**config.mk**
```make
export PLATFORM = asap7
export DESIGN_NAME = pc_branch_stack_flat
export DESIGN_NICKNAME = d
export VERILOG_FILES = /design/src/rtl/pc_branch_stack_pkg.sv /design/src/rtl/pc_branch_stack_if.sv /design/src/rtl/pc_branch_stack_ret_stack.sv /design/src/rtl/pc_branch_stack.sv /design/src/flat_wrapper.sv
export SDC_FILE = /design/constraint.sdc
export NUM_CORES = 1
export LEC_CHECK = 0
export BUFFER_PORTS_ARGS = -buffer_cell BUFx2_ASAP7_75t_R
export CAP_MARGIN = 5
export CORE_MARGIN = 3
export CORE_UTILIZATION = 65
export CORNER = WC
export CTS_BUF_LIST = BUFx4_ASAP7_75t_R BUFx8_ASAP7_75t_R
export DETAILED_ROUTE_END_ITERATION = 7
export GPL_TIMING_DRIVEN = 1
export PLACE_DENSITY_LB_ADDON = 0.2
export SKIP_CTS_REPAIR_TIMING = 1
export SLEW_MARGIN = 20
export SYNTH_ARGS = -nofsm -noshare
export SYNTH_HDL_FRONTEND = slang
export SYNTH_HIERARCHICAL = 1
export SYNTH_MINIMUM_KEEP_SIZE = 0
export SYNTH_SLANG_ARGS = --single-unit
```
**constraint.sdc**
```tcl
# times in ps, capacitances in fF
create_clock -name clk -period 1140 [get_ports clk]
set_clock_uncertainty 20 [all_clocks]
set_input_delay 228 -clock clk [delete_from_list [all_inputs] [get_ports clk]]
set_output_delay 228 -clock clk [all_outputs]
set_load 1 [all_outputs]
```
**src/rtl/pc_branch_stack_pkg.sv**
```systemverilog
// Shared widths and opcode constants for the PC / branch / call-stack block.
package pc_branch_stack_pkg;

  localparam int unsigned PC_W_DEF        = 10;
  localparam int unsigned DATA_W_DEF      = 8;
  localparam int unsigned ADDR_W_DEF      = 8;
  localparam int unsigned STACK_DEPTH_DEF = 4;
  localparam int unsigned SP_W_DEF        = 3;
  localparam int unsigned OP_W            = 4;

  localparam logic [OP_W-1:0] OP_JMP  = 4'b0101;
  localparam logic [OP_W-1:0] OP_BZ   = 4'b1000;
  localparam logic [OP_W-1:0] OP_BNZ  = 4'b1001;
  localparam logic [OP_W-1:0] OP_BN   = 4'b1010;
  localparam logic [OP_W-1:0] OP_CALL = 4'b1011;
  localparam logic [OP_W-1:0] OP_RET  = 4'b1100;

endpackage

```
**src/rtl/pc_branch_stack_if.sv**
```systemverilog
// Control/status bundle between the instruction path and the PC block.
interface pc_branch_stack_if
  import pc_branch_stack_pkg::*;
#(
  parameter int unsigned PC_W   = PC_W_DEF,
  parameter int unsigned DATA_W = DATA_W_DEF,
  parameter int unsigned ADDR_W = ADDR_W_DEF,
  parameter int unsigned SP_W   = SP_W_DEF
);
  logic              REPC;
  logic              INC;
  logic [OP_W-1:0]   ir_opcode;
  logic [DATA_W-1:0] R_val;
  logic [ADDR_W-1:0] ir_operand_addr;
  logic [PC_W-1:0]   pc;
  logic [SP_W-1:0]   sp;
  logic              branch_taken;
  logic              stack_ovf;
  logic              stack_unf;

  modport master (
    output REPC, INC, ir_opcode, R_val, ir_operand_addr,
    input  pc, sp, branch_taken, stack_ovf, stack_unf
  );

  modport slave (
    input  REPC, INC, ir_opcode, R_val, ir_operand_addr,
    output pc, sp, branch_taken, stack_ovf, stack_unf
  );
endinterface

```
**src/rtl/pc_branch_stack_ret_stack.sv**
```systemverilog
// Return-address LIFO; dout always presents the current top entry.
module ret_stack #(
  parameter int unsigned WIDTH = 10,
  parameter int unsigned DEPTH = 4,
  parameter int unsigned CNT_W = 3
) (
  input  logic             clk,
  input  logic             reset_pc,
  input  logic             push,
  input  logic             pop,
  input  logic [WIDTH-1:0] din,
  output logic [WIDTH-1:0] dout,
  output logic [CNT_W-1:0] count,
  output logic             full,
  output logic             empty
);
  localparam int unsigned IDX_W = (DEPTH > 1) ? $clog2(DEPTH) : 1;

  logic [WIDTH-1:0] mem_q [DEPTH];
  logic [CNT_W-1:0] count_q, count_d;

  // Occupancy update; caller guarantees push only when not full, pop only when not empty.
  always_comb begin
    count_d = count_q;
    if (push && !full)       count_d = count_q + CNT_W'(1);
    else if (pop && !empty)  count_d = count_q - CNT_W'(1);
  end

  // Occupancy register, cleared by reset so all entries are discarded.
  always_ff @(posedge clk) begin
    if (!reset_pc) count_q <= '0;
    else           count_q <= count_d;
  end

  // Entry storage is not reset; only occupancy decides validity.
  always_ff @(posedge clk) begin
    if (push && !full) mem_q[IDX_W'(count_q)] <= din;
  end

  assign dout  = mem_q[IDX_W'(count_q - CNT_W'(1))];
  assign count = count_q;
  assign full  = (count_q == CNT_W'(DEPTH));
  assign empty = (count_q == '0);
endmodule

```
**src/rtl/pc_branch_stack.sv**
```systemverilog
// Program counter with conditional branches, call/return stack and sticky fault flags.
module pc_branch_stack
  import pc_branch_stack_pkg::*;
#(
  parameter int unsigned PC_W        = PC_W_DEF,
  parameter int unsigned DATA_W      = DATA_W_DEF,
  parameter int unsigned ADDR_W      = ADDR_W_DEF,
  parameter int unsigned STACK_DEPTH = STACK_DEPTH_DEF,
  parameter int unsigned SP_W        = SP_W_DEF
) (
  input  logic               clk,
  input  logic               reset_pc,
  pc_branch_stack_if.slave   bus
);
  logic [PC_W-1:0] pc_q, pc_d;
  logic            taken_q, taken_d;
  logic            ovf_q, ovf_d;
  logic            unf_q, unf_d;
  logic            push, pop;
  logic [PC_W-1:0] pc_inc, target, stk_top;
  logic [SP_W-1:0] stk_count;
  logic            stk_full, stk_empty;

  assign pc_inc = pc_q + PC_W'(1);
  assign target = PC_W'(bus.ir_operand_addr);

  ret_stack #(
    .WIDTH (PC_W),
    .DEPTH (STACK_DEPTH),
    .CNT_W (SP_W)
  ) u_ret_stack (
    .clk      (clk),
    .reset_pc (reset_pc),
    .push     (push),
    .pop      (pop),
    .din      (pc_inc),
    .dout     (stk_top),
    .count    (stk_count),
    .full     (stk_full),
    .empty    (stk_empty)
  );

  // Next-PC selection, stack control and flag update for the current opcode.
  always_comb begin
    pc_d    = pc_q;
    taken_d = 1'b0;
    ovf_d   = ovf_q;
    unf_d   = unf_q;
    push    = 1'b0;
    pop     = 1'b0;
    if (bus.REPC) begin
      unique case (bus.ir_opcode)
        OP_JMP: begin
          pc_d    = target;
          taken_d = 1'b1;
        end
        OP_BZ, OP_BNZ, OP_BN: begin
          if ((bus.ir_opcode == OP_BZ  && bus.R_val == '0) ||
              (bus.ir_opcode == OP_BNZ && bus.R_val != '0) ||
              (bus.ir_opcode == OP_BN  && bus.R_val[DATA_W-1])) begin
            pc_d    = target;
            taken_d = 1'b1;
          end else if (bus.INC) begin
            pc_d = pc_inc;
          end
        end
        OP_CALL: begin
          if (stk_full) begin
            ovf_d = 1'b1;
          end else begin
            push    = 1'b1;
            pc_d    = target;
            taken_d = 1'b1;
          end
        end
        OP_RET: begin
          if (stk_empty) begin
            unf_d = 1'b1;
          end else begin
            pop     = 1'b1;
            pc_d    = stk_top;
            taken_d = 1'b1;
          end
        end
        default: begin
          if (bus.INC) pc_d = pc_inc;
        end
      endcase
    end
  end

  // PC and status registers with synchronous active-low reset.
  always_ff @(posedge clk) begin
    if (!reset_pc) begin
      pc_q    <= '0;
      taken_q <= 1'b0;
      ovf_q   <= 1'b0;
      unf_q   <= 1'b0;
    end else begin
      pc_q    <= pc_d;
      taken_q <= taken_d;
      ovf_q   <= ovf_d;
      unf_q   <= unf_d;
    end
  end

  assign bus.pc           = pc_q;
  assign bus.sp           = stk_count;
  assign bus.branch_taken = taken_q;
  assign bus.stack_ovf    = ovf_q;
  assign bus.stack_unf    = unf_q;
endmodule
```
**src/flat_wrapper.sv**
```systemverilog
// flat-port wrapper written by rule: the top's interface ports become plain ports
module pc_branch_stack_flat import pc_branch_stack_pkg::*;
#(
  parameter int unsigned PC_W        = PC_W_DEF,
  parameter int unsigned DATA_W      = DATA_W_DEF,
  parameter int unsigned ADDR_W      = ADDR_W_DEF,
  parameter int unsigned STACK_DEPTH = STACK_DEPTH_DEF,
  parameter int unsigned SP_W        = SP_W_DEF
)
  (clk, reset_pc, bus_REPC, bus_INC, bus_ir_opcode, bus_R_val, bus_ir_operand_addr, bus_pc, bus_sp, bus_branch_taken, bus_stack_ovf, bus_stack_unf);
  pc_branch_stack_if #(.PC_W(PC_W), .DATA_W(DATA_W), .ADDR_W(ADDR_W), .SP_W(SP_W)) bus_i ();
  input  logic clk;
  input  logic reset_pc;
  input wire logic [$bits(bus_i.REPC)-1:0] bus_REPC;
  input wire logic [$bits(bus_i.INC)-1:0] bus_INC;
  input wire logic [$bits(bus_i.ir_opcode)-1:0] bus_ir_opcode;
  input wire logic [$bits(bus_i.R_val)-1:0] bus_R_val;
  input wire logic [$bits(bus_i.ir_operand_addr)-1:0] bus_ir_operand_addr;
  output wire logic [$bits(bus_i.pc)-1:0] bus_pc;
  output wire logic [$bits(bus_i.sp)-1:0] bus_sp;
  output wire logic [$bits(bus_i.branch_taken)-1:0] bus_branch_taken;
  output wire logic [$bits(bus_i.stack_ovf)-1:0] bus_stack_ovf;
  output wire logic [$bits(bus_i.stack_unf)-1:0] bus_stack_unf;
  assign bus_i.REPC = bus_REPC;
  assign bus_i.INC = bus_INC;
  assign bus_i.ir_opcode = bus_ir_opcode;
  assign bus_i.R_val = bus_R_val;
  assign bus_i.ir_operand_addr = bus_ir_operand_addr;
  assign bus_pc = bus_i.pc;
  assign bus_sp = bus_i.sp;
  assign bus_branch_taken = bus_i.branch_taken;
  assign bus_stack_ovf = bus_i.stack_ovf;
  assign bus_stack_unf = bus_i.stack_unf;
  pc_branch_stack #(.PC_W(PC_W), .DATA_W(DATA_W), .ADDR_W(ADDR_W), .STACK_DEPTH(STACK_DEPTH), .SP_W(SP_W)) u_core (.clk(clk), .reset_pc(reset_pc), .bus(bus_i));
endmodule
```
======== After elaboration in Yosys (flattened, before gate mapping) ========
Memory sizes are Yosys's and may differ from the RTL's.
Index checks and enable logic that the tools add are counted.
word-level totals
  register bits ........................... 16
  bits in writable memories ............... 40
  bits of input ports ..................... 24
  output and inout port bits .............. 16
  logic and storage cells ................. 53
  memories ................................ 1
memory list
  memory                    words  width  read ports  clocked after Yosys merged registers in  write ports  line                             source
  u_core.u_ret_stack.mem_q  4      10     1           0                                        1            pc_branch_stack_ret_stack.sv:19  logic [WIDTH-1:0] mem_q [DEPTH];
operators by class
  $add $sub $neg .......................... 3
  equality and inequality tests ........... 9
  muxes and demuxes ....................... 17
  reductions and logical operators ........ 18
operators by type and width
  kind                                                                    count
  10-bit 2-to-1 mux                                                       4
  10-bit case mux with 4 select lines                                     1
  4-bit equality test (second input constant)                             5
  10-bit by 1-bit adder with 10-bit output (second input constant)        1
  1-bit 2-to-1 mux                                                        9
  3-bit AND reduction                                                     3
  8-bit logical NOT                                                       1
  8-bit nonzero test                                                      1
  3-bit 2-to-1 mux                                                        2
  1-bit logical AND                                                       5
  4-bit by 3-bit equality test with 1-bit output (second input constant)  1
  2-bit inequality test (second input constant)                           2
  1-bit case mux with 4 select lines                                      1
  3-bit by 1-bit adder with 3-bit output (second input constant)          1
  3-bit equality test (second input constant)                             1
  3-bit logical NOT                                                       1
  3-bit OR reduction                                                      1
  3-bit by 1-bit subtractor with 3-bit output (second input constant)     1
  1-bit logical NOT                                                       2
  1-bit logical OR                                                        2
  2-bit AND reduction                                                     1
  2-bit nonzero test                                                      1

======== Longest topological paths before layout ========
Gate-level depths: netlist (run 1).
  word-level depth ........................ 7
  mapped depth ............................ 11
  gate-level depth less buffers ........... 7

======== Cells and area by module ========
Netlist (run 1), hierarchy kept.
by module, submodules not included
  module           times used  cells an instance  area an instance (um^2)  seq. area each (um^2)
  ret_stack        1           253                31.507                   12.539
  pc_branch_stack  1           154                17.467                   3.791

======== Worst setup path after synthesis (run 1) ========
No wires, ideal clock.
  path type ............................... input -> register
  start point ............................. in bus_R_val[5]
  end point ............................... reg u_core.pc_q[8], in the netlist u_core/bus.pc[8]
  setup time .............................. 8.5 ps
  arrival time ............................ 591.2 ps
  data required time ...................... 1111.5 ps
  slack ................................... 520.3 ps
  cell stages on the path ................. 8
  buffers on the path ..................... 2
  cells stage by stage .................... OR4x1 -> NOR2x1 -> XNOR2x2 -> OA211x2 -> BUFx2 -> AO221x1 -> OA211x2 -> BUFx2
on the way
  longest elaborated chain between the ends .. 6
  elaborated cells between the ends (all ways) .. 8
  classes of those cells .................. 2 x mux; 6 x reduce/logical
ends and longest elaborated chain
  element                                                  line                                          source
  from (decl)                                              flat_wrapper.sv:17                            input wire logic [$bits(bus_i.R_val)-1:0] bus_R_val;
  8-bit logical NOT or 8-bit nonzero test (tied branches)  pc_branch_stack.sv:58, pc_branch_stack.sv:59
  1-bit logical AND, on equally long branches              pc_branch_stack.sv:58, pc_branch_stack.sv:59
  1-bit logical OR *                                       pc_branch_stack.sv:58                         if ((bus.ir_opcode == OP_BZ && bus.R_val == '0) ||
  1-bit logical OR *                                       pc_branch_stack.sv:59                         (bus.ir_opcode == OP_BNZ && bus.R_val != '0) ||
  10-bit 2-to-1 mux *                                      pc_branch_stack.sv:58
  10-bit case mux with 4 select lines *                    pc_branch_stack.sv:52                         unique case (bus.ir_opcode)
  to (signal assigned)                                     pc_branch_stack.sv:100                        pc_q <= pc_d;
  to (decl)                                                pc_branch_stack.sv:15                         logic [PC_W-1:0] pc_q, pc_d;
Mark *: on every way between the ends. The rest lies on a longest branch, timed or not.
A chain may end at the register's enable or synchronous reset.

======== Worst setup path after layout (run 1) ========
  start point ............................. reg u_core.u_ret_stack.count_q[1], in the netlist u_core/u_ret_stack/count[1]
  end point ............................... mem u_core.u_ret_stack.mem_q[2][9]
on the way
  longest elaborated chain between the ends .. 7
  elaborated cells between the ends (all ways) .. 8
  classes of those cells .................. 1 x eq/ne; 5 x mux; 2 x reduce/logical
ends and longest elaborated chain
  element                                 line                             source
  from (decl)                             pc_branch_stack_ret_stack.sv:20  logic [CNT_W-1:0] count_q, count_d;
  from (signal assigned)                  pc_branch_stack_ret_stack.sv:32  else count_q <= count_d;
  3-bit equality test                     pc_branch_stack_ret_stack.sv:42  assign full = (count_q == CNT_W'(DEPTH));
  net u_core.stk_full                     pc_branch_stack.sv:22            logic stk_full, stk_empty;
  1-bit 2-to-1 mux                        pc_branch_stack.sv:68            if (stk_full) begin
  1-bit 2-to-1 mux                        pc_branch_stack.sv:52
  1-bit 2-to-1 mux                        pc_branch_stack.sv:51            if (bus.REPC) begin
  net u_core.push                         pc_branch_stack.sv:19            logic push, pop;
  1-bit logical AND                       pc_branch_stack_ret_stack.sv:37  if (push && !full) mem_q[IDX_W'(count_q)] <= din;
  1-bit 2-to-1 mux                        pc_branch_stack_ret_stack.sv:37
  1-bit 2-to-1 mux (implied by the code)  pc_branch_stack_ret_stack.sv:37
  to (decl)                               pc_branch_stack_ret_stack.sv:19
The timed path passes the listed nets, and every way through them passes these cells.

==> results of run 1 <==
==> critical path: cells and delay by family, from the launching register on <==
kind | cells | cell delay, ps
AND/OR/NAND/NOR | 3 | 212
buffers and inverters | 3 | 180
flip-flops | 1 | 189
AO/OA/AOI/OAI | 1 | 56
==> through the flow <==
step | hold slack, ps | util | setup slack, ps
floorplan | 78.57 | - | 520.3
global placement | 80.15 | 0.6903 | 374.2
detailed placement | 80.52 | 0.6903 | 349.7
CTS | 80.72 | 0.7014 | 435.6
global route | 82.22 | 0.7042 | 453.2
finish | 80.26 | 0.7042 | 477.3
==> flip-flops by register name, summed over array words and instances, names as in the netlist <==
name and cells:
u_core/bus.branch_taken 1, u_core/bus.stack_ovf 1, u_core/u_ret_stack/count 3, u_core/u_ret_stack/mem_q 40, u_core/bus.stack_unf 1, u_core/bus.pc 10
==> final cells by class <==
type,instances,share of cell area
tap,62,0.03550
inverter,57,0.05039
clock buffer,6,0.01202
multi-input combinational,252,0.5127
timing repair buffer,44,0.06413
clock inverter,2,0.003722
sequential,56,0.3215
==> routing by layer <==
layer	routed length (µm)	up-vias
M3	475	178
M7	0	-
M5	42	0
M4	87	32
M1	-	1409
M6	0	0
M2	378	1877
==> synth_stat cells, types with 11 or more instances <==
| master | instances | share of area |
|---|---|---|
| DFFHQNx1 | 56 | 0.33 |
| INVx1 | 53 | 0.047 |
| AO21x1 | 45 | 0.080 |
| BUFx2 | 26 | 0.039 |
| NOR2x1 | 26 | 0.046 |
| OA211x2 | 24 | 0.057 |
| AND4x1 | 23 | 0.048 |
| AO21x2 | 20 | 0.042 |
| OR4x1 | 16 | 0.033 |
| OA21x2 | 15 | 0.031 |
| XNOR2x2 | 15 | 0.049 |
| NAND2x1 | 13 | 0.023 |
| OR2x2 | 13 | 0.023 |
| AO221x1 | 11 | 0.033 |
==> path summary, 6_finish.rpt <==
check	slack, ps	startpoint	end
worst max-delay path	477	u_core/u_ret_stack/count[1]	u_core/u_ret_stack/mem_q[2][9]
worst min-delay path	80	u_core/u_ret_stack/mem_q[3][3]	u_core/u_ret_stack/mem_q[3][3]
worst min register to register	80	u_core/u_ret_stack/mem_q[3][3]	u_core/u_ret_stack/mem_q[3][3]
worst max register to register	477	u_core/u_ret_stack/count[1]	u_core/u_ret_stack/mem_q[2][9]
==> logic make-up (layout without fill, tap and decap cells) <==
logic type | Yosys count | in the layout | synth area share
buf+inv | 99 | 109 | 0.1334
xor+xnor | 17 | 17 | 0.05597
flops | 56 | 56 | 0.3334
compound gates | 122 | 122 | 0.2620
simple gates | 113 | 113 | 0.2152
==> power by group <==
part / switching, mW / total [mW] / leakage (nW) / internal [mW]
registers: 0.00332 / 0.0544 / 150 / 0.0509
logic: 0.00796 / 0.0189 / 489 / 0.0105
clock network: 0.0149 / 0.0232 / 13.1 / 0.00831
total: 0.0261 / 0.0965 / 652 / 0.0697
==> impl_metrics.tcl, run 1 <==
set metrics [dict create \
    postPlaceCellArea_um2 49.92 \
    p_leak_nw 652.3 \
    m3_usage 0.1095 \
    fin_crit_ps 662.7 \
    netlist_area_um2 48.97 \
    cp_cell_sequence "AND3x1 > INVx1 > AND3x1 > BUFx2 > INVx2 > OR3x1 > AO21x2" \
    synthFlopType "DFFHQNx1" \
    insertion_delay_ps 87 \
    setup.worst_path.end_class "register" \
    htreeDepth 2 \
    max_stage_delay_ps 189 \
    synth_cell_types 31 \
    min_period_over_period 0.5813 \
    yosysWarnings 34 \
    via_count 3496 \
    core_um2 72.32 \
    grt_setup_unrepaired "false" \
    path_class "register to register" \
    numCtsBuffers 5 \
    die-area_um2 215.5 \
    n_antenna_cell 0 \
    report.power.total_uw 96.48 \
    fmax_ghz 1.509 \
    die_h_um 14.68 \
    syn_to_final_growth_pct 3.990 \
    routed_wl_um 984 \
    synth_nets 431 \
    drive_gt1_frac 0.3645 \
    multiInputGateArea_um2 26.11 \
    clock_sinks 56 \
    outcome "finished clean" \
    post-route-drc-count 0 \
    n_fill_cell 415 \
    io_buffer_count 39 \
    finalNonFillerCells 479 \
    crit_fanout 38 \
    clockBufferDepth 2 \
    drt_iter0_markers 59 \
    place_inst 469 \
    worst_pin_slew_ps 199.0 \
    wl_per_cell_um 2.054 \
    grt_max_degree 39 \
    final_cell_mix "DFFHQNx1 (54), INVx1 (53), AO21x1 (45), BUFx2 (42), NOR2x1 (26)" \
    finalSetupViolCount 0 \
    grt_pass1_wl_mm 1.545 \
    stdcell_area_um2 50.93 \
    routed_via_density 7.299 \
    hold_viol_final 0 \
    start_kind "register" \
    ant_nets 0 \
    syn_avg_cell_area_um2 0.1203 \
    path_clk_slew_ps 48 \
    root_buffer "BUFx4" \
    required_ps 1205 \
    peakVddDrop_v 0.0007658 \
    async_reset_ff_frac 0 \
    seq_area_frac_synth 0.3334 \
    slew_violations 0 \
    tns_ps 0 \
    pin_count 40 \
    crit_arrival_ps 727 \
    power_density_mw_per_mm2 1894 \
    busiest_layer "M2" \
    layout_commonest_cell "DFFHQNx1" \
    die-width_um 14.68 \
    syn_inst 407 \
    firstDrtPassIters 4 \
    synth-seq-cells 56 \
    max-cap-violations 0 \
    grt_usage 0.05384 \
    nets 440 \
    rows 31 \
    initial_core_util 0.6772 \
    relSlewSlack 0.3782 \
    dp_hpwl_um 729.5 \
    regArea_um2 16.37 \
    grt_pass1_vias 3162 \
    hold_depth 2 \
    crit_slowest_cell "DFFHQNx3" \
    worstRegToRegCells 7 \
    grt_overflow 0 \
    cts_tree "built" \
    cpMostUsedCell "AND3x1" \
    grtUsagem2 0.1160 \
    worstHoldPathType "register to register" \
    grt_util_m4 0.01992 \
    gp_congestion 0.5773 \
]
Power figures use the tool's default switching activity.
==> run 2: changes to the inputs <==
--- a/config.mk
+++ b/config.mk
@@ -5,10 +5,11 @@
 export SDC_FILE = /design/constraint.sdc
 export NUM_CORES = 1
 export LEC_CHECK = 0
+export ABC_AREA = 1
 export BUFFER_PORTS_ARGS = -buffer_cell BUFx2_ASAP7_75t_R
 export CAP_MARGIN = 5
 export CORE_MARGIN = 3
-export CORE_UTILIZATION = 65
+export CORE_UTILIZATION = 55
 export CORNER = WC
 export CTS_BUF_LIST = BUFx4_ASAP7_75t_R BUFx8_ASAP7_75t_R
 export DETAILED_ROUTE_END_ITERATION = 7
==> constraint.sdc (replaced) <==
# times in ps, capacitances in fF
create_clock -name clk -period 573 [get_ports clk]
set_clock_uncertainty 20 [all_clocks]
set_input_delay 114.6 -clock clk [delete_from_list [all_inputs] [get_ports clk]]
set_output_delay 114.6 -clock clk [all_outputs]
set_load 1 [all_outputs]
==> run 2 against run 1 <==
Compared with the run above: wire length up 1.3%; clock-buffer cell count rose by 1; non-clock buffer count increased by 4; sequential share of layout area shrank 2.1 points; clock power increased by 110%; sequential cell count did not move; largest power group unchanged; hold slack worse by 44 ps; first-iteration DRC count grew 5.1%; area after synthesis increased by 2.0%; global-route usage fell by 0.47 points; via count shrank 2.6%; setup slack lost 420 ps; critical path type unchanged.
==> impl_metrics.tcl, run 2 <==
set metrics [dict create \
    reg2reg_slack_ps 58 \
    grt_usage 0.04919 \
    worst_hold_slack_ps 36.51 \
    path_clk_slew_ps 47 \
    syn_avg_cell_area_um2 0.1240 \
    max-cap-violations 0 \
    largest_reg_flops 40 \
    fmax_ghz 1.940 \
    yosysTopAreaCell "DFFHQNx1" \
    grt_overflow 0 \
    seq_area_frac_synth 0.3268 \
    slew_violations 0 \
    start_kind "register" \
    ant_nets 0 \
    min_period_over_period 0.8995 \
    cts_tree "built" \
    regToRegStartpoint "u_core/u_ret_stack/count[2]" \
    firstDrtPassIters 3 \
    synth_comb_area_leader "simple AND/OR/NAND/NOR gates" \
    rows 34 \
    power_density_mw_per_mm2 3588 \
    worstRegToRegCells 11 \
    layout_commonest_cell "NOR2x1" \
    finalSetupViolCount 0 \
    holdCritStartpoint "bus_ir_operand_addr[3]" \
    startpoint "u_core/u_ret_stack/count[2]" \
    layout_setup_ws_ps 57.59 \
    setup.worst_path.end_class "register" \
    synthMostInstantiatedCell "NOR2x1" \
    clock_sinks 56 \
    synthAdderAreaFrac 0 \
    htreeDepth 2 \
    routed_via_density 6.688 \
    drt_iter0_markers 62 \
    synth_nets 427 \
    synth_compound_area_frac 0.2597 \
    syn_inst 403 \
    netlist_area_um2 49.97 \
    synth_common_cells "NOR2x1 (68), DFFHQNx1 (56), AO21x1 (52)" \
    p_leak_nw 651.5 \
    routed_wl_um 997 \
    grt_max_degree 22 \
    outcome "finished clean" \
    synth-seq-cells 56 \
    gp_congestion 0.5337 \
    insertion_delay_ps 86 \
    hold_depth 3 \
    die-area_um2 241.2 \
    die-width_um 15.53 \
    io_buffer_count 39 \
    syn_to_final_growth_pct 8.578 \
    final_cell_mix "NOR2x1 (68), DFFHQNx1 (56), AO21x1 (52), BUFx2 (46), INVx1 (40)" \
    fin_crit_ps 515.4 \
    peakVddDrop_v 0.001329 \
    core_um2 87.25 \
    worstHoldPathType "primary input to register" \
    netlist_top_cells_area "DFFHQNx1 (33%), NOR2x1 (12%), AO21x1 (9.1%), AOI21x1 (6.8%), NAND2x1 (4.4%)" \
    required_ps 638 \
    synth_top_area_frac 0.3268 \
    r2r-end "u_core/u_ret_stack/mem_q[1][5]" \
    synth_cell_types 32 \
    n_antenna_cell 0 \
    synthSimpleGateAreaFrac 0.3032 \
    tns_ps 0 \
    synthFlopType "DFFHQNx1" \
    post-route-drc-count 0 \
    initial_core_util 0.5727 \
    worst_pin_slew_ps 196.2 \
    path_class "register to register" \
    die_h_um 15.53 \
    dp_hpwl_um 761.3 \
    crit_fanout 15 \
    grt_setup_unrepaired "false" \
    pin_count 40 \
    grt_pass1_wl_mm 1.574 \
    via_count 3404 \
    synth-xor-area-share 0.02247 \
    root_buffer "BUFx4" \
    yosysWarnings 34 \
    nets 464 \
    top_register "u_core/u_ret_stack/mem_q" \
    drive_gt1_frac 0.2608 \
    relSlewSlack 0.3869 \
    pre_cts_ws_ps 40.91 \
    async_reset_ff_frac 0 \
    clockBufferDepth 2 \
    grt_pass1_vias 3173 \
    hold_viol_final 0 \
    crit_arrival_ps 581 \
    wl_per_cell_um 1.959 \
    whs_endpoint "u_core/bus.pc[3]" \
    numCtsBuffers 5 \
]
run 2: kinds of logic after synthesis:
logic type / Yosys count
AOI/OAI and AO/OA: 124
buffers and inverters: 64
xor gates and xnor gates: 7
and+or+nand+nor: 152
DFF: 56
run 2: worst max path at each step:
stage,endpoint,slack (ps),cells after the start
2_1_floorplan,u_core/u_ret_stack/mem_q[2][0],86,10
3_3_place_gp,u_core/u_ret_stack/mem_q[1][5],49,12
3_5_place_dp,u_core/u_ret_stack/mem_q[1][5],41,12
4_1_cts,u_core/u_ret_stack/mem_q[1][5],62,11
5_1_grt,u_core/u_ret_stack/mem_q[1][4],38,11
6_report,u_core/u_ret_stack/mem_q[1][5],58,11
run 2: power breakdown:
group / switching (mW) / internal [mW]
Clock: 0.0288 / 0.0202
Sequential: 0.00423 / 0.100
Combinational: 0.0224 / 0.0183
Total: 0.0554 / 0.139
run 2: layer usage:
metal	vias to the layer above	global-route usage	wire length, µm
M7	-	0	0
M6	0	0	0
M5	0	0.01709	46
M4	28	0.01234	63
M3	150	0.09383	464
M2	1837	0.1150	422
M1	1389	-	-
run 2: final cells by class:
type	count	area [µm²]
clock buffer	7	0.7873
inverter	46	2.231
multi-input combinational	283	29.25
sequential	56	16.33
timing repair buffer	48	3.587
fill	486	32.99
tap	68	1.983
clock inverter	1	0.08748
run 2: through the flow:
step,instances,power [mW],util,cell area (µm²)
3_3_place_gp,501,0.1493,0.6118,53.38
5_1_grt,509,0.2003,0.6218,54.25
2_1_floorplan,403,0.1419,-,49.97
4_1_cts,509,0.1950,0.6218,54.25
3_5_place_dp,501,0.1498,0.6118,53.38
6_report,509,0.1947,0.6218,54.25
run 2: worst max-delay path, stage by stage (launching register included):
cell      delay (ps)
DFFHQNx1          98
INVx2             37
NAND3x1           35
INVx1             26
INVx1             24
NAND2x1           21
NOR2x1            22
BUFx3             54
AND3x1            50
BUFx2             55
NOR2x1            25
AO21x1            37
